[config.mk]
export PLATFORM = asap7
export DESIGN_NAME = pipelined_addsub
export DESIGN_NICKNAME = d
export VERILOG_FILES = /design/src/rtl/adder_pkg.sv /design/src/rtl/rca_slice.sv /design/src/rtl/pipelined_addsub.sv
export SDC_FILE = /design/constraint.sdc
export NUM_CORES = 1
export LEC_CHECK = 0
export BUFFER_PORTS_ARGS = -buffer_cell BUFx2_ASAP7_75t_R
export CORE_MARGIN = 1
export CORE_UTILIZATION = 40
export CORNER = WC
export DETAILED_ROUTE_END_ITERATION = 7
export PLACE_DENSITY = 0.72
export SYNTH_ARGS = -nofsm -noshare
export SYNTH_HDL_FRONTEND = slang
export SYNTH_SLANG_ARGS = --single-unit
[constraint.sdc]
# times in ps, capacitances in fF
create_clock -name clk -period 1010 [get_ports clk]
set_input_delay 50.5 -clock clk [delete_from_list [all_inputs] [get_ports clk]]
set_output_delay 50.5 -clock clk [all_outputs]
set_load 2 [all_outputs]
[src/rtl/adder_pkg.sv]
// Shared definitions for the pipelined adder/subtractor.
// Slice sizing, configuration check and per-stage flag bundle.
package adder_pkg;

    // Width of the operand slice rippled by each pipeline stage.
    function automatic int chunk_width(input int width, input int stages);
        return (stages > 0) ? width / stages : width;
    endfunction

    // Legal configurations split the operands into equal, non-empty slices.
    function automatic bit cfg_ok(input int width, input int stages);
        return (stages >= 1) && (stages <= width) && (width % stages == 0);
    endfunction

    // Control/sign part of a stage register; the data part is width-dependent.
    typedef struct packed {
        logic valid;
        logic carry;
        logic a_msb;
        logic b_msb;
    } stage_flags_t;

endpackage

[src/rtl/rca_slice.sv]
// Combinational CHUNK-bit ripple-carry adder.
// One full adder per bit, carry chained LSB to MSB.
module rca_slice
    import adder_pkg::*;
#(
    parameter int CHUNK = 4
) (
    input  logic [CHUNK-1:0] x,
    input  logic [CHUNK-1:0] y,
    input  logic             ci,
    output logic [CHUNK-1:0] s,
    output logic             co
);

    logic [CHUNK:0] w_c;

    assign w_c[0] = ci;

    for (genvar i = 0; i < CHUNK; i++) begin : g_fa
        assign s[i]     = x[i] ^ y[i] ^ w_c[i];
        assign w_c[i+1] = (x[i] & y[i]) | (w_c[i] & (x[i] ^ y[i]));
    end

    assign co = w_c[CHUNK];

endmodule

[src/rtl/pipelined_addsub.sv]
// Pipelined ripple-carry adder/subtractor, one slice per stage.
// Valid/ready flow control with combinational ready back-propagation.
module pipelined_addsub
    import adder_pkg::*;
#(
    parameter int WIDTH  = 8,
    parameter int STAGES = 2
) (
    input  logic             clk,
    input  logic             rst,
    input  logic             in_valid,
    output logic             in_ready,
    input  logic [WIDTH-1:0] a,
    input  logic [WIDTH-1:0] b,
    input  logic             cin,
    input  logic             sub,
    output logic             out_valid,
    input  logic             out_ready,
    output logic [WIDTH-1:0] sum,
    output logic             cout,
    output logic             ovf
);

    localparam int CHUNK = chunk_width(WIDTH, STAGES);

    if (!cfg_ok(WIDTH, STAGES)) begin : g_cfg_err
        $fatal(1, "pipelined_addsub: WIDTH must be a multiple of STAGES, 1 <= STAGES <= WIDTH");
    end

    typedef struct packed {
        stage_flags_t     f;
        logic [WIDTH-1:0] sum;
        logic [WIDTH-1:0] pa;
        logic [WIDTH-1:0] pb;
    } stage_t;

    logic [STAGES-1:0] w_adv;
    logic [WIDTH-1:0]  w_b_eff;
    logic              w_cin_eff;

    assign w_b_eff   = sub ? ~b : b;
    assign w_cin_eff = sub | cin;
    assign in_ready  = !rst && w_adv[0];

    for (genvar k = 0; k < STAGES; k++) begin : g_stage
        stage_t           r_q;
        logic [WIDTH-1:0] w_pa_in;
        logic [WIDTH-1:0] w_pb_in;
        logic [WIDTH-1:0] w_sum_in;
        logic [WIDTH-1:0] w_sum_next;
        logic [CHUNK-1:0] w_s;
        logic             w_ci;
        logic             w_co;
        logic             w_v_in;
        logic             w_am;
        logic             w_bm;

        if (k == 0) begin : g_first
            assign w_pa_in  = a;
            assign w_pb_in  = w_b_eff;
            assign w_sum_in = '0;
            assign w_ci     = w_cin_eff;
            assign w_v_in   = in_valid;
            assign w_am     = a[WIDTH-1];
            assign w_bm     = w_b_eff[WIDTH-1];
        end else begin : g_next
            assign w_pa_in  = g_stage[k-1].r_q.pa;
            assign w_pb_in  = g_stage[k-1].r_q.pb;
            assign w_sum_in = g_stage[k-1].r_q.sum;
            assign w_ci     = g_stage[k-1].r_q.f.carry;
            assign w_v_in   = g_stage[k-1].r_q.f.valid;
            assign w_am     = g_stage[k-1].r_q.f.a_msb;
            assign w_bm     = g_stage[k-1].r_q.f.b_msb;
        end

        if (k == STAGES - 1) begin : g_adv_last
            assign w_adv[k] = !r_q.f.valid || out_ready;
        end else begin : g_adv_mid
            assign w_adv[k] = !r_q.f.valid || w_adv[k+1];
        end

        rca_slice #(
            .CHUNK(CHUNK)
        ) u_slice (
            .x (w_pa_in[CHUNK-1:0]),
            .y (w_pb_in[CHUNK-1:0]),
            .ci(w_ci),
            .s (w_s),
            .co(w_co)
        );

        // Merge this stage's slice into the partial sum.
        always_comb begin
            w_sum_next = w_sum_in;
            w_sum_next[k*CHUNK +: CHUNK] = w_s;
        end

        // Stage register: load on advance, cleared by reset.
        always_ff @(posedge clk or posedge rst) begin
            if (rst) begin
                r_q <= '0;
            end else if (w_adv[k]) begin
                r_q.f.valid <= w_v_in;
                r_q.f.carry <= w_co;
                r_q.f.a_msb <= w_am;
                r_q.f.b_msb <= w_bm;
                r_q.sum     <= w_sum_next;
                r_q.pa      <= w_pa_in >> CHUNK;
                r_q.pb      <= w_pb_in >> CHUNK;
            end
        end
    end

    stage_t w_last;
    logic   w_unused_pending;

    assign w_last           = g_stage[STAGES-1].r_q;
    assign w_unused_pending = ^{w_last.pa, w_last.pb};

    assign out_valid = w_last.f.valid;
    assign sum       = w_last.sum;
    assign cout      = w_last.f.carry;
    assign ovf       = (w_last.f.a_msb == w_last.f.b_msb) &&
                       (w_last.sum[WIDTH-1] != w_last.f.a_msb);

endmodule

# ---- Yosys cells after proc, flatten, opt, wreduce, memory -nomap -nowiden
# Cells that the tools add are included.
dict set report totals {
  reg_bits 28
  inputBits 22
  word_cells 64
}
dict set report op_classes {
  n_eq_ne 2
  mux 1
  n_bitwise 42
  n_reduce_logical 7
}
# op count
set op_table {}
lappend op_table {{bitwise AND 1 bit} 16}
lappend op_table {{XOR 1 bit} 16}
lappend op_table {{OR 1 bit} 9}
lappend op_table {{2-to-1 mux 8 bit} 1}
lappend op_table {{inverter 8 bit} 1}
lappend op_table {{zero test 1 bit} 3}
lappend op_table {{logical AND 1 bit} 2}
lappend op_table {{logical OR 1 bit} 2}
lappend op_table {{equality test 1 bit} 1}
lappend op_table {{!= test 1 bit} 1}

# ---- Longest topological paths before layout
# Gate-level depths: netlist of run 1.
dict set report depth {
  word_depth 11
  depth_mapped 10
  depth_no_buf 10
}

# ---- Modules after synthesis
# A second synthesis of run 1 with hierarchy kept.
dict set report hier_totals {
  cells_unflattened 153
  hier_area_um2 21.928
}
# module instances cells_each area_per_inst_um2
set by_module_without_submodules {}
lappend by_module_without_submodules {pipelined_addsub 1 129 19.129}
lappend by_module_without_submodules {rca_slice 2 12 1.400}

# ---- Worst setup path before layout of run 1
# Ideal clock, no wire load.
dict set report synth_path {
  path_kind {input to register}
  start {input port sub}
  end {register g_stage[0].r_q, in the netlist g_stage[1].w_sum_in[3]}
  arrival_time_ps 429.3
  required_ps 975.2
  path_slack_ps 545.9
  stages 9
  path_buffers 1
  cell_sequence {BUFx2 XOR2x2 FAx1 INVx1 FAx1 INVx1 FAx1 FAx1 AO21x1}
}
dict set report synth_between {
  elab_chain_cells 9
  elab_cells_between_ends 16
  classes_between {1 x mux; 15 x bitwise}
}
# item line_no
set synth_lines {}
lappend synth_lines {{start, declared} pipelined_addsub.sv:16} ;# input logic sub,
lappend synth_lines {{2-to-1 mux 8 bit} pipelined_addsub.sv:41} ;# assign w_b_eff = sub ? ~b : b;
lappend synth_lines {{XOR 1 bit} rca_slice.sv:21} ;# assign w_c[i+1] = (x[i] & y[i]) | (w_c[i] & (x[i] ^ y[i]));
lappend synth_lines {{bitwise AND 1 bit} rca_slice.sv:21}
lappend synth_lines {{OR 1 bit} rca_slice.sv:21}
lappend synth_lines {{bitwise AND 1 bit} rca_slice.sv:21}
lappend synth_lines {{OR 1 bit} rca_slice.sv:21}
lappend synth_lines {{bitwise AND 1 bit} rca_slice.sv:21}
lappend synth_lines {{OR 1 bit} rca_slice.sv:21}
lappend synth_lines {{XOR 1 bit *} rca_slice.sv:20} ;# assign s[i] = x[i] ^ y[i] ^ w_c[i];
lappend synth_lines {{named net g_stage[0].u_slice.s[3]} rca_slice.sv:11} ;# output logic [CHUNK-1:0] s,
lappend synth_lines {{end, declared} pipelined_addsub.sv:46} ;# stage_t r_q;
# Mark *: on every way through the listed nets, which the timed path passes. The rest lies on a longest branch.
# A chain may end at the register's enable or synchronous reset.

# ---- Worst setup path after layout of run 1
dict set report layout_path {
  start {register g_stage[1].r_q, in the netlist out_valid}
  end {output port in_ready}
}
dict set report layout_between {
  elab_chain_cells 4
}
# item line_no
set layout_lines {}
lappend layout_lines {{start, declared} pipelined_addsub.sv:46}
lappend layout_lines {{zero test 1 bit} pipelined_addsub.sv:77} ;# assign w_adv[k] = !r_q.f.valid || out_ready;
lappend layout_lines {{logical OR 1 bit} pipelined_addsub.sv:77}
lappend layout_lines {{logical OR 1 bit} pipelined_addsub.sv:79} ;# assign w_adv[k] = !r_q.f.valid || w_adv[k+1];
lappend layout_lines {{logical AND 1 bit} pipelined_addsub.sv:43} ;# assign in_ready = !rst && w_adv[0];
lappend layout_lines {{end, declared} pipelined_addsub.sv:12} ;# output logic in_ready,
# No other way between the ends.

==> results of run 1 <==
==> how the worst max path moves through the flow <==
stage / endpoint / slack (ps)
floorplan: g_stage[1].w_sum_in[3]$_DFFE_PP0P_ / 546
global placement: g_stage[1].w_sum_in[3]$_DFFE_PP0P_ / 537
detailed placement: g_stage[1].w_sum_in[3]$_DFFE_PP0P_ / 528
CTS: in_ready / 531
global route: in_ready / 514
finish: in_ready / 532
==> worst min-delay path: cells and delay by family <==
| family | cells | cell delay, ps |
|---|---|---|
| AOI/OAI and AO/OA | 1 | 30 |
| buffers and inverters | 2 | 49 |
==> per-layer routing <==
layer | wire length [um] | GRT usage [%] | up-vias | share of wire [%]
M4 | 25 | 1.53 | 16 | 8.9
M7 | 0 | 0 | - | 0
M3 | 126 | 8.54 | 60 | 45
M1 | - | - | 480 | -
M5 | 17 | 2.60 | 0 | 6.0
M2 | 112 | 9.68 | 624 | 40
M6 | 0 | 0 | 0 | 0
==> kinds of logic after synthesis <==
group / share of synthesized area, %
and+or+nand+nor: 14.4
buffers and inverters: 11.3
DFF: 47.7
xor gates and xnor gates: 6.21
other: 0.212
adders and majority gates: 7.91
AOI/OAI and AO/OA: 12.2
==> sequential cells by signal (all words and copies together), names as in the netlist <==
name              flops
cout                  1
g_stage.r_q           2
g_stage.w_am          1
g_stage.w_bm          1
g_stage.w_ci          1
g_stage.w_pa_in       3
g_stage.w_pb_in       3
g_stage.w_sum_in      4
g_stage.w_v_in        1
out_valid             1
sum                   8
==> synthesized netlist by cell type <==
library cell	number	share of area, %
XOR2x2	7	5.4
BUFx6f	2	1.4
AND2x2	8	3.4
OAI21x1	1	0.56
INVx1	27	5.7
BUFx3	1	0.42
BUFx2	9	3.2
NOR2x1	8	3.4
AOI21x1	3	1.7
DFFASRHQNx1	26	48
NAND2x1	13	5.5
XNOR2x2	1	0.78
FAx1	8	7.9
AO21x1	6	2.5
OR2x2	3	1.3
OA21x2	11	5.4
TIEHIx1	1	0.21
AO21x2	4	2.0
BUFx4f	1	0.56
OR3x1	2	0.85
==> final cells by class <==
class	instances	share of cell area (%)
Clock buffer	3	0.867
Clock inverter	1	0.289
Inverter	27	4.68
Multi-Input combinational cell	75	33.3
Sequential cell	26	39.1
Tap cell	52	6.01
Tie cell	26	4.51
Timing Repair Buffer	39	11.3
==> repair_timing <==
action / CTS / global route
gates resized for setup: 0 / 0
endpoints found under the hold margin: 5 / 0
setup buffers: 0 / 0
hold buffers: 5 / 0
==> power breakdown <==
group	switching, mW	internal, mW
registers	0.00260	0.0284
clock network	0.00692	0.00277
logic	0.0136	0.0139
total	0.0232	0.0452
==> stage by stage <==
stage	total power [mW]	hold WS (ps)
after floorplan	0.0561	61.1
after global placement	0.0593	86.8
after detailed placement	0.0596	87.0
after CTS	0.0692	17.8
after global routing	0.0715	14.3
final	0.0685	19.2
==> flow_summary.json, run 1 <==
{
  "htree_levels": 1,
  "via_count": 1180,
  "clock.fmax_ghz": 2.09,
  "antenna_cells": 0,
  "routed_via_density": 4.74,
  "dpl.cell_count": 240,
  "peakVddDrop_uv": 571,
  "layout_common_cells": "42 x BUFx2, 27 x INVx1, 26 x DFFASRHQNx1, 26 x TIEHIx1, 13 x NAND2x1",
  "syn_area_um2": 20.6,
  "crit_start": "out_valid$_DFFE_PP0P_",
  "core_um2": 50.0,
  "multiInputGateArea_um2": 8.41,
  "cp_slowest_stage_delay_ps": 127,
  "fill_cells": 282,
  "rr_endpoint": "sum[7]$_DFFE_PP0P_",
  "rr_startpoint": "g_stage[1].w_ci$_DFFE_PP0P_",
  "finalSetupTns_ps": 0,
  "start_util_pct": 41.3,
  "drv_slew": 0,
  "max-slew-margin-rel_pct": 28.3,
  "powerDensity_nw_per_um2": 2710,
  "yosysSeqAreaShare_pct": 47.7,
  "clk_latency_ps": 75,
  "holdCritStartpoint": "a[7]",
  "area_delta_synth_final_pct": 22.2,
  "grt_pass1_wl_um": 498,
  "path_class": "reg -> out",
  "gp_congestion": 0.496,
  "status": "finished clean",
  "rows": 26,
  "cpMaxStageDelayCell": "OR3x1",
  "grt_usage_pct": 4.54,
  "cts_buffers": 3,
  "synthCells": 142,
  "min_path_cells": 3,
  "clock-root-buffer": "BUFx2",
  "seq_area_um2": 9.86,
  "routedWlPerCell_um": 1.13,
  "grt-ovfl-total": 0,
  "cp_top_family": "simple AND/OR/NAND/NOR gates",
  "min_path_type": "in -> reg",
  "yosysWarningCount": 1,
  "pre_cts_slack_ps": 528,
  "r2r_setup_slack_ps": 537,
  "drt_iter0_markers": 18,
  "drive_above_1_share_pct": 39.1,
  "final_area_um2": 25.2,
  "utilization_pct": 50.4,
  "setup_violations": 0,
  "ios": 34,
  "wirelength_um": 282,
  "start_kind": "flop",
  "layout_commonest_cell": "BUFx2",
  "num-nets-final": 228,
  "cp.depth": 3,
  "arrival_ps": 427,
  "layout_worst_path_cycle_share_pct": 47.3,
  "critical_path_buf_inv_count": 1,
  "post-dp-hpwl_um": 230,
  "die_area_um2": 84.3,
  "drc": 0,
  "synth.avg_cell_area_um2": 0.145,
  "rsz0062_at_grt": "no",
  "io_buffer_count": 33,
  "synth-seq-cells": 26,
  "first_global_vias": 1192,
  "cp-end-kind": "output pin",
  "min_to": "g_stage[1].w_am$_DFFE_PP0P_",
  "power.leakage_nw": 195,
  "hold_viol": 0,
  "yosysUniqueCellTypes": 20,
  "cts_num_sinks": 26,
  "cts_buffer_depth": 2,
  "dpl_cell_area_um2": 24.6,
  "worst_pin_slew_ps": 229,
  "antenna_left": 0,
  "cts_tree": "built",
  "rr_worst_depth": 10,
  "die_w_um": 9.18,
  "cp_max_fo": 20,
  "crit_path_cell_trace": "OR3x1 > AND2x2 > BUFx2",
  "setup_ws_ps": 532,
  "max_cap_viol_count": 0,
  "die_height_um": 9.18,
  "fin_crit_ps": 478,
  "cp_data_required_time_ps": 960,
  "final_cells": 249,
  "path_clk_slew_ps": 67,
  "firstDrtPassIters": 2,
  "grt_max_degree": 28,
  "skew_ps": 8.85
}
(Power assumes the default switching activity.)
==> run 2, diff against run 1 <==
==> constraint.sdc (replaced) <==
# times in ps, capacitances in fF
create_clock -name clk -period 490 [get_ports clk]
set_input_delay 24.5 -clock clk [delete_from_list [all_inputs] [get_ports clk]]
set_output_delay 24.5 -clock clk [all_outputs]
set_load 2 [all_outputs]
==> flow_summary.json, run 2 (synthesis results as in run 1) <==
{
  "status": "finished clean",
  "skew_ps": 7.78,
  "arrival_ps": 523,
  "cts_buffer_depth": 2,
  "setup_violations": 0,
  "antenna_cells": 0,
  "rsz0062_at_grt": "yes",
  "firstDrtPassIters": 2,
  "layout_common_cells": "51 x BUFx2, 26 x INVx1, 26 x DFFASRHQNx1, 26 x TIEHIx1, 13 x NAND2x1",
  "worst_pin_slew_ps": 225,
  "cts_tree": "built",
  "rows": 26,
  "dpl.cell_count": 241,
  "clk_latency_ps": 73,
  "clock.fmax_ghz": 2.11,
  "cp.depth": 10,
  "ios": 34,
  "worst_hold_slack_ps": 7.02,
  "path_class": "reg -> reg",
  "drt_iter0_markers": 5,
  "start_kind": "flop",
  "die_w_um": 9.18,
  "max_cap_viol_count": 0,
  "die_height_um": 9.18,
  "core_um2": 50.0,
  "finalSetupTns_ps": 0,
  "hold_viol": 0,
  "routedWlPerCell_um": 1.12,
  "layout_worst_path_cycle_share_pct": 96.9,
  "routed_via_density": 4.58,
  "cp_slowest_stage_delay_ps": 102,
  "post-dp-hpwl_um": 240,
  "via_count": 1181,
  "cts_num_sinks": 26,
  "drv_slew": 0,
  "cp_max_fo": 2,
  "fin_crit_ps": 475,
  "cpMaxStageDelayCell": "DFFASRHQNx1",
  "grt_usage_pct": 4.72,
  "final_cells": 258,
  "cp_data_required_time_ps": 538,
  "powerDensity_nw_per_um2": 5630,
  "max-slew-margin-rel_pct": 29.8,
  "largest_reg_flops": 8,
  "first_global_vias": 1262,
  "min_path_type": "in -> async",
  "rr_worst_depth": 10,
  "cp-end-kind": "flop",
  "antenna_left": 0,
  "clock-root-buffer": "BUFx2",
  "fill_cells": 295,
  "area_delta_synth_final_pct": 26.0,
  "setup_ws_ps": 15.3,
  "cts_buffers": 3,
  "critical_path_buf_inv_count": 4,
  "io_buffer_count": 33,
  "wirelength_um": 289,
  "num-nets-final": 237,
  "grt_pass1_wl_um": 523,
  "start_util_pct": 41.3,
  "seq_area_um2": 9.86,
  "power.leakage_nw": 206,
  "path_clk_slew_ps": 62,
  "largest-register": "sum",
  "crit_path_cell_trace": "INVx1 > FAx1 > INVx1 > FAx1 > INVx1 > FAx1 > INVx1 > FAx1 > NAND2x1 > OA21x2",
  "gp_congestion": 0.488,
  "drive_above_1_share_pct": 42.2,
  "cp_top_family": "adder cells",
  "pre_cts_slack_ps": 15.8,
  "htree_levels": 1,
  "utilization_pct": 52.0,
  "layout_commonest_cell": "BUFx2",
  "multiInputGateArea_um2": 8.41,
  "drc": 0,
  "die_area_um2": 84.3,
  "grt_max_degree": 27,
  "peakVddDrop_uv": 1320,
  "grt-ovfl-total": 0
}
-- run 2: cell count changes in the layout (fill, tap and decap cells not counted), sizes merged --
| cell | change |
|---|---|
| BUF | +10 |
| INV | -1 |
-- run 2: report_power, final --
group          switching, mW  internal [mW]
logic                 0.0285         0.0298
registers            0.00550         0.0586
clock network         0.0135         0.0103
-- run 2: worst reg2reg max path: cells and delay by family, from the launching register on --
family,cells,stage delay (ps)
AOI/OAI and AO/OA,1,36
DFF,1,102
buffers and inverters,4,108
adders and majority gates,4,176
and+or+nand+nor,1,30
-- run 2: final timing paths --
path,from,to,slack [ps]
min,rst,g_stage[1].w_pa_in[2]$_DFFE_PP0P_,7
min reg2reg,g_stage[1].w_sum_in[1]$_DFFE_PP0P_,g_stage[1].w_sum_in[1]$_DFFE_PP0P_,85
max reg2reg,g_stage[1].w_pa_in[0]$_DFFE_PP0P_,sum[7]$_DFFE_PP0P_,15
max in group asynchronous,rst,sum[3]$_DFFE_PP0P_,431
min in group clk,a[1],g_stage[1].w_sum_in[1]$_DFFE_PP0P_,7
max,g_stage[1].w_pa_in[0]$_DFFE_PP0P_,sum[7]$_DFFE_PP0P_,15
-- run 2: layout make-up --
class / instances / share of cell area [%]
Tap cell: 52 / 5.83
Clock buffer: 4 / 1.51
Inverter: 27 / 4.60
Multi-Input combinational cell: 75 / 32.3
Sequential cell: 26 / 37.9
Tie cell: 26 / 4.37
Timing Repair Buffer: 48 / 13.5
-- run 2: through the flow --
stage | power [mW] | instance area, um^2
after floorplan | 0.115 | 21.7
after global placement | 0.122 | 24.7
after detailed placement | 0.123 | 24.7
after CTS | 0.148 | 25.9
after global routing | 0.153 | 26.0
final | 0.146 | 26.0
-- run 2: layer usage --
| layer | wire length (um) | track usage [%] | share of wire (%) |
|---|---|---|---|
| M2 | 107 | 9.27 | 37 |
| M6 | 0 | 0 | 0 |
| M7 | 0 | 0 | 0 |
| M5 | 14 | 2.35 | 4.8 |
| M3 | 142 | 9.79 | 49 |
| M4 | 24 | 1.63 | 8.3 |
-- run 2: repair_timing --
item	in CTS	in global routing
hold buffers	11	0
resized for setup	0	1
setup endpoints to repair	0	1
setup buffers	0	2
hold endpoints to repair	7	0
==> run 3, diff against run 2 <==
--- a/config.mk
+++ b/config.mk
@@ -11,6 +11,7 @@
 export CORNER = WC
 export DETAILED_ROUTE_END_ITERATION = 7
 export PLACE_DENSITY = 0.72
+export SLEW_MARGIN = 15
 export SYNTH_ARGS = -nofsm -noshare
 export SYNTH_HDL_FRONTEND = slang
 export SYNTH_SLANG_ARGS = --single-unit
==> constraint.sdc (replaced) <==
# times in ps, capacitances in fF
create_clock -name clk -period 490 [get_ports clk]
set_input_delay 24.5 -clock clk [delete_from_list [all_inputs] [get_ports clk]]
set_output_delay 24.5 -clock clk [all_outputs]
set_load 5 [all_outputs]
==> flow_summary.json, run 3 (synthesis results as in run 1) <==
{
  "r2r_setup_slack_ps": 30,
  "cp_slowest_stage_delay_ps": 99,
  "cp-end-kind": "flop",
  "finalSetupTns_ps": 0,
  "cpMaxStageDelayCell": "DFFASRHQNx1",
  "max-slew-margin-rel_pct": 29.6,
  "via_count": 1159,
  "layout_common_cells": "51 x BUFx2, 27 x INVx1, 26 x DFFASRHQNx1, 26 x TIEHIx1, 13 x NAND2x1",
  "grt_max_degree": 27,
  "largest_reg_flops": 8,
  "routedWlPerCell_um": 1.08,
  "grt_util_m3_pct": 8.50,
  "io_buffer_count": 33,
  "skew_ps": 7.23,
  "routed_via_density": 4.51,
  "path_class": "reg -> reg",
  "htree_levels": 1,
  "core_um2": 50.0,
  "layout_worst_path_cycle_share_pct": 93.9,
  "grt_pass1_wl_um": 502,
  "cts_buffer_depth": 2,
  "min_to": "g_stage[1].w_sum_in[1]$_DFFE_PP0P_",
  "cts_num_sinks": 26,
  "drv_slew": 0,
  "drive_above_1_share_pct": 41.5,
  "clock-root-buffer": "BUFx2",
  "arrival_ps": 507,
  "num-nets-final": 237,
  "worst_pin_slew_ps": 225,
  "holdCritStartpoint": "a[1]",
  "grt_util_m4_pct": 1.58,
  "min_path_cells": 4,
  "area_delta_synth_final_pct": 25.1,
  "grt-ovfl-total": 0,
  "antenna_cells": 0,
  "rows": 26,
  "rr_worst_depth": 10,
  "min_path_type": "in -> reg",
  "antenna_left": 0,
  "power.leakage_nw": 202,
  "rr_endpoint": "sum[7]$_DFFE_PP0P_",
  "gp_congestion": 0.488,
  "grt_usage_pct": 4.56,
  "status": "finished clean",
  "cp_max_fo": 2,
  "dpl_cell_area_um2": 24.7,
  "drt_iter0_markers": 39,
  "firstDrtPassIters": 2,
  "die_w_um": 9.18,
  "die_area_um2": 84.3,
  "cts_tree": "built",
  "powerDensity_nw_per_um2": 5730,
  "first_global_vias": 1178,
  "rsz0062_at_grt": "no",
  "crit_path_cell_trace": "INVx1 > FAx1 > INVx1 > FAx1 > INVx1 > FAx1 > INVx1 > FAx1 > NAND2x1 > OA21x2",
  "peakVddDrop_uv": 1330,
  "rr_startpoint": "g_stage[1].w_ci$_DFFE_PP0P_",
  "setup_violations": 0,
  "path_clk_slew_ps": 60,
  "die_height_um": 9.18,
  "final_area_um2": 25.8,
  "clock.fmax_ghz": 2.17,
  "use_m2_pct": 9.71,
  "fill_cells": 287,
  "wirelength_um": 277,
  "post-dp-hpwl_um": 232,
  "largest-register": "sum",
  "top_usage_layer": "M2",
  "cts_buffers": 3,
  "start_util_pct": 41.3,
  "cts_resized": 0,
  "layout_commonest_cell": "BUFx2",
  "cp_data_required_time_ps": 537,
  "start_kind": "flop",
  "max_cap_viol_count": 0,
  "drc": 0,
  "ios": 34,
  "clk_latency_ps": 72,
  "fin_crit_ps": 460,
  "hold_viol": 0
}
-- run 3: power by group --
| group | total, mW | switching, mW | internal (mW) |
|---|---|---|---|
| sequential | 0.0640 | 0.00538 | 0.0586 |
| combinational | 0.0661 | 0.0361 | 0.0299 |
| clock | 0.0179 | 0.0129 | 0.00498 |
| total | 0.148 | 0.0544 | 0.0935 |
-- run 3: worst max path at each step --
stage / to / slack, ps / from / cells past startpoint
CTS: sum[7]$_DFFE_PP0P_ / 18 / g_stage[1].w_ci$_DFFE_PP0P_ / 10
global placement: sum[7]$_DFFE_PP0P_ / 34 / g_stage[1].w_ci$_DFFE_PP0P_ / 10
global route: sum[7]$_DFFE_PP0P_ / 6 / g_stage[1].w_pb_in[0]$_DFFE_PP0P_ / 10
finish: sum[7]$_DFFE_PP0P_ / 30 / g_stage[1].w_ci$_DFFE_PP0P_ / 10
floorplan: sum[7]$_DFFE_PP0P_ / 45 / g_stage[1].w_ci$_DFFE_PP0P_ / 10
detailed placement: sum[7]$_DFFE_PP0P_ / 27 / g_stage[1].w_ci$_DFFE_PP0P_ / 10
-- run 3: through the flow --
stage / util [%] / total power, mW / setup WS [ps] / hold WS, ps / cells
finish: 51.6 / 0.148 / 29.8 / 8.79 / 257
floorplan: - / 0.124 / 44.8 / 35.1 / 167
CTS: 51.2 / 0.149 / 17.6 / 0.109 / 254
global placement: 49.3 / 0.130 / 34.3 / 61.0 / 241
global route: 51.6 / 0.154 / 6.11 / 8.64 / 257
detailed placement: 49.3 / 0.131 / 26.6 / 61.0 / 241
-- run 3: critical path, delay by kind of cell (launching register included) --
| family | cells | cell delay (ps) |
|---|---|---|
| AOI/OAI and AO/OA | 1 | 36 |
| and+or+nand+nor | 1 | 29 |
| adders and majority gates | 4 | 169 |
| DFF | 1 | 99 |
| buffers and inverters | 4 | 103 |
-- run 3: timing repair --
| item | CTS | global route |
|---|---|---|
| setup buffers | 0 | 2 |
| endpoints found under the hold margin | 7 | 1 |
| hold buffers | 10 | 1 |
| setup endpoints to repair | 0 | 1 |
-- run 3: routing by layer --
layer	share of wire (%)	vias up	routed length, um
M1	-	496	-
M2	36	592	100
M3	48	55	133
M4	9.7	16	27
M5	5.8	0	16
M6	0	0	0
M7	0	-	0
-- run 3: layout make-up --
| cell class | instances | area, um^2 | share of cell area [%] |
|---|---|---|---|
| sequential | 26 | 9.86 | 38.2 |
| multi-input combinational | 75 | 8.41 | 32.6 |
| timing repair buffer | 48 | 3.50 | 13.6 |
| tap | 52 | 1.52 | 5.87 |
| inverter | 27 | 1.18 | 4.57 |
| tie | 26 | 1.14 | 4.40 |
| clock buffer | 3 | 0.219 | 0.847 |
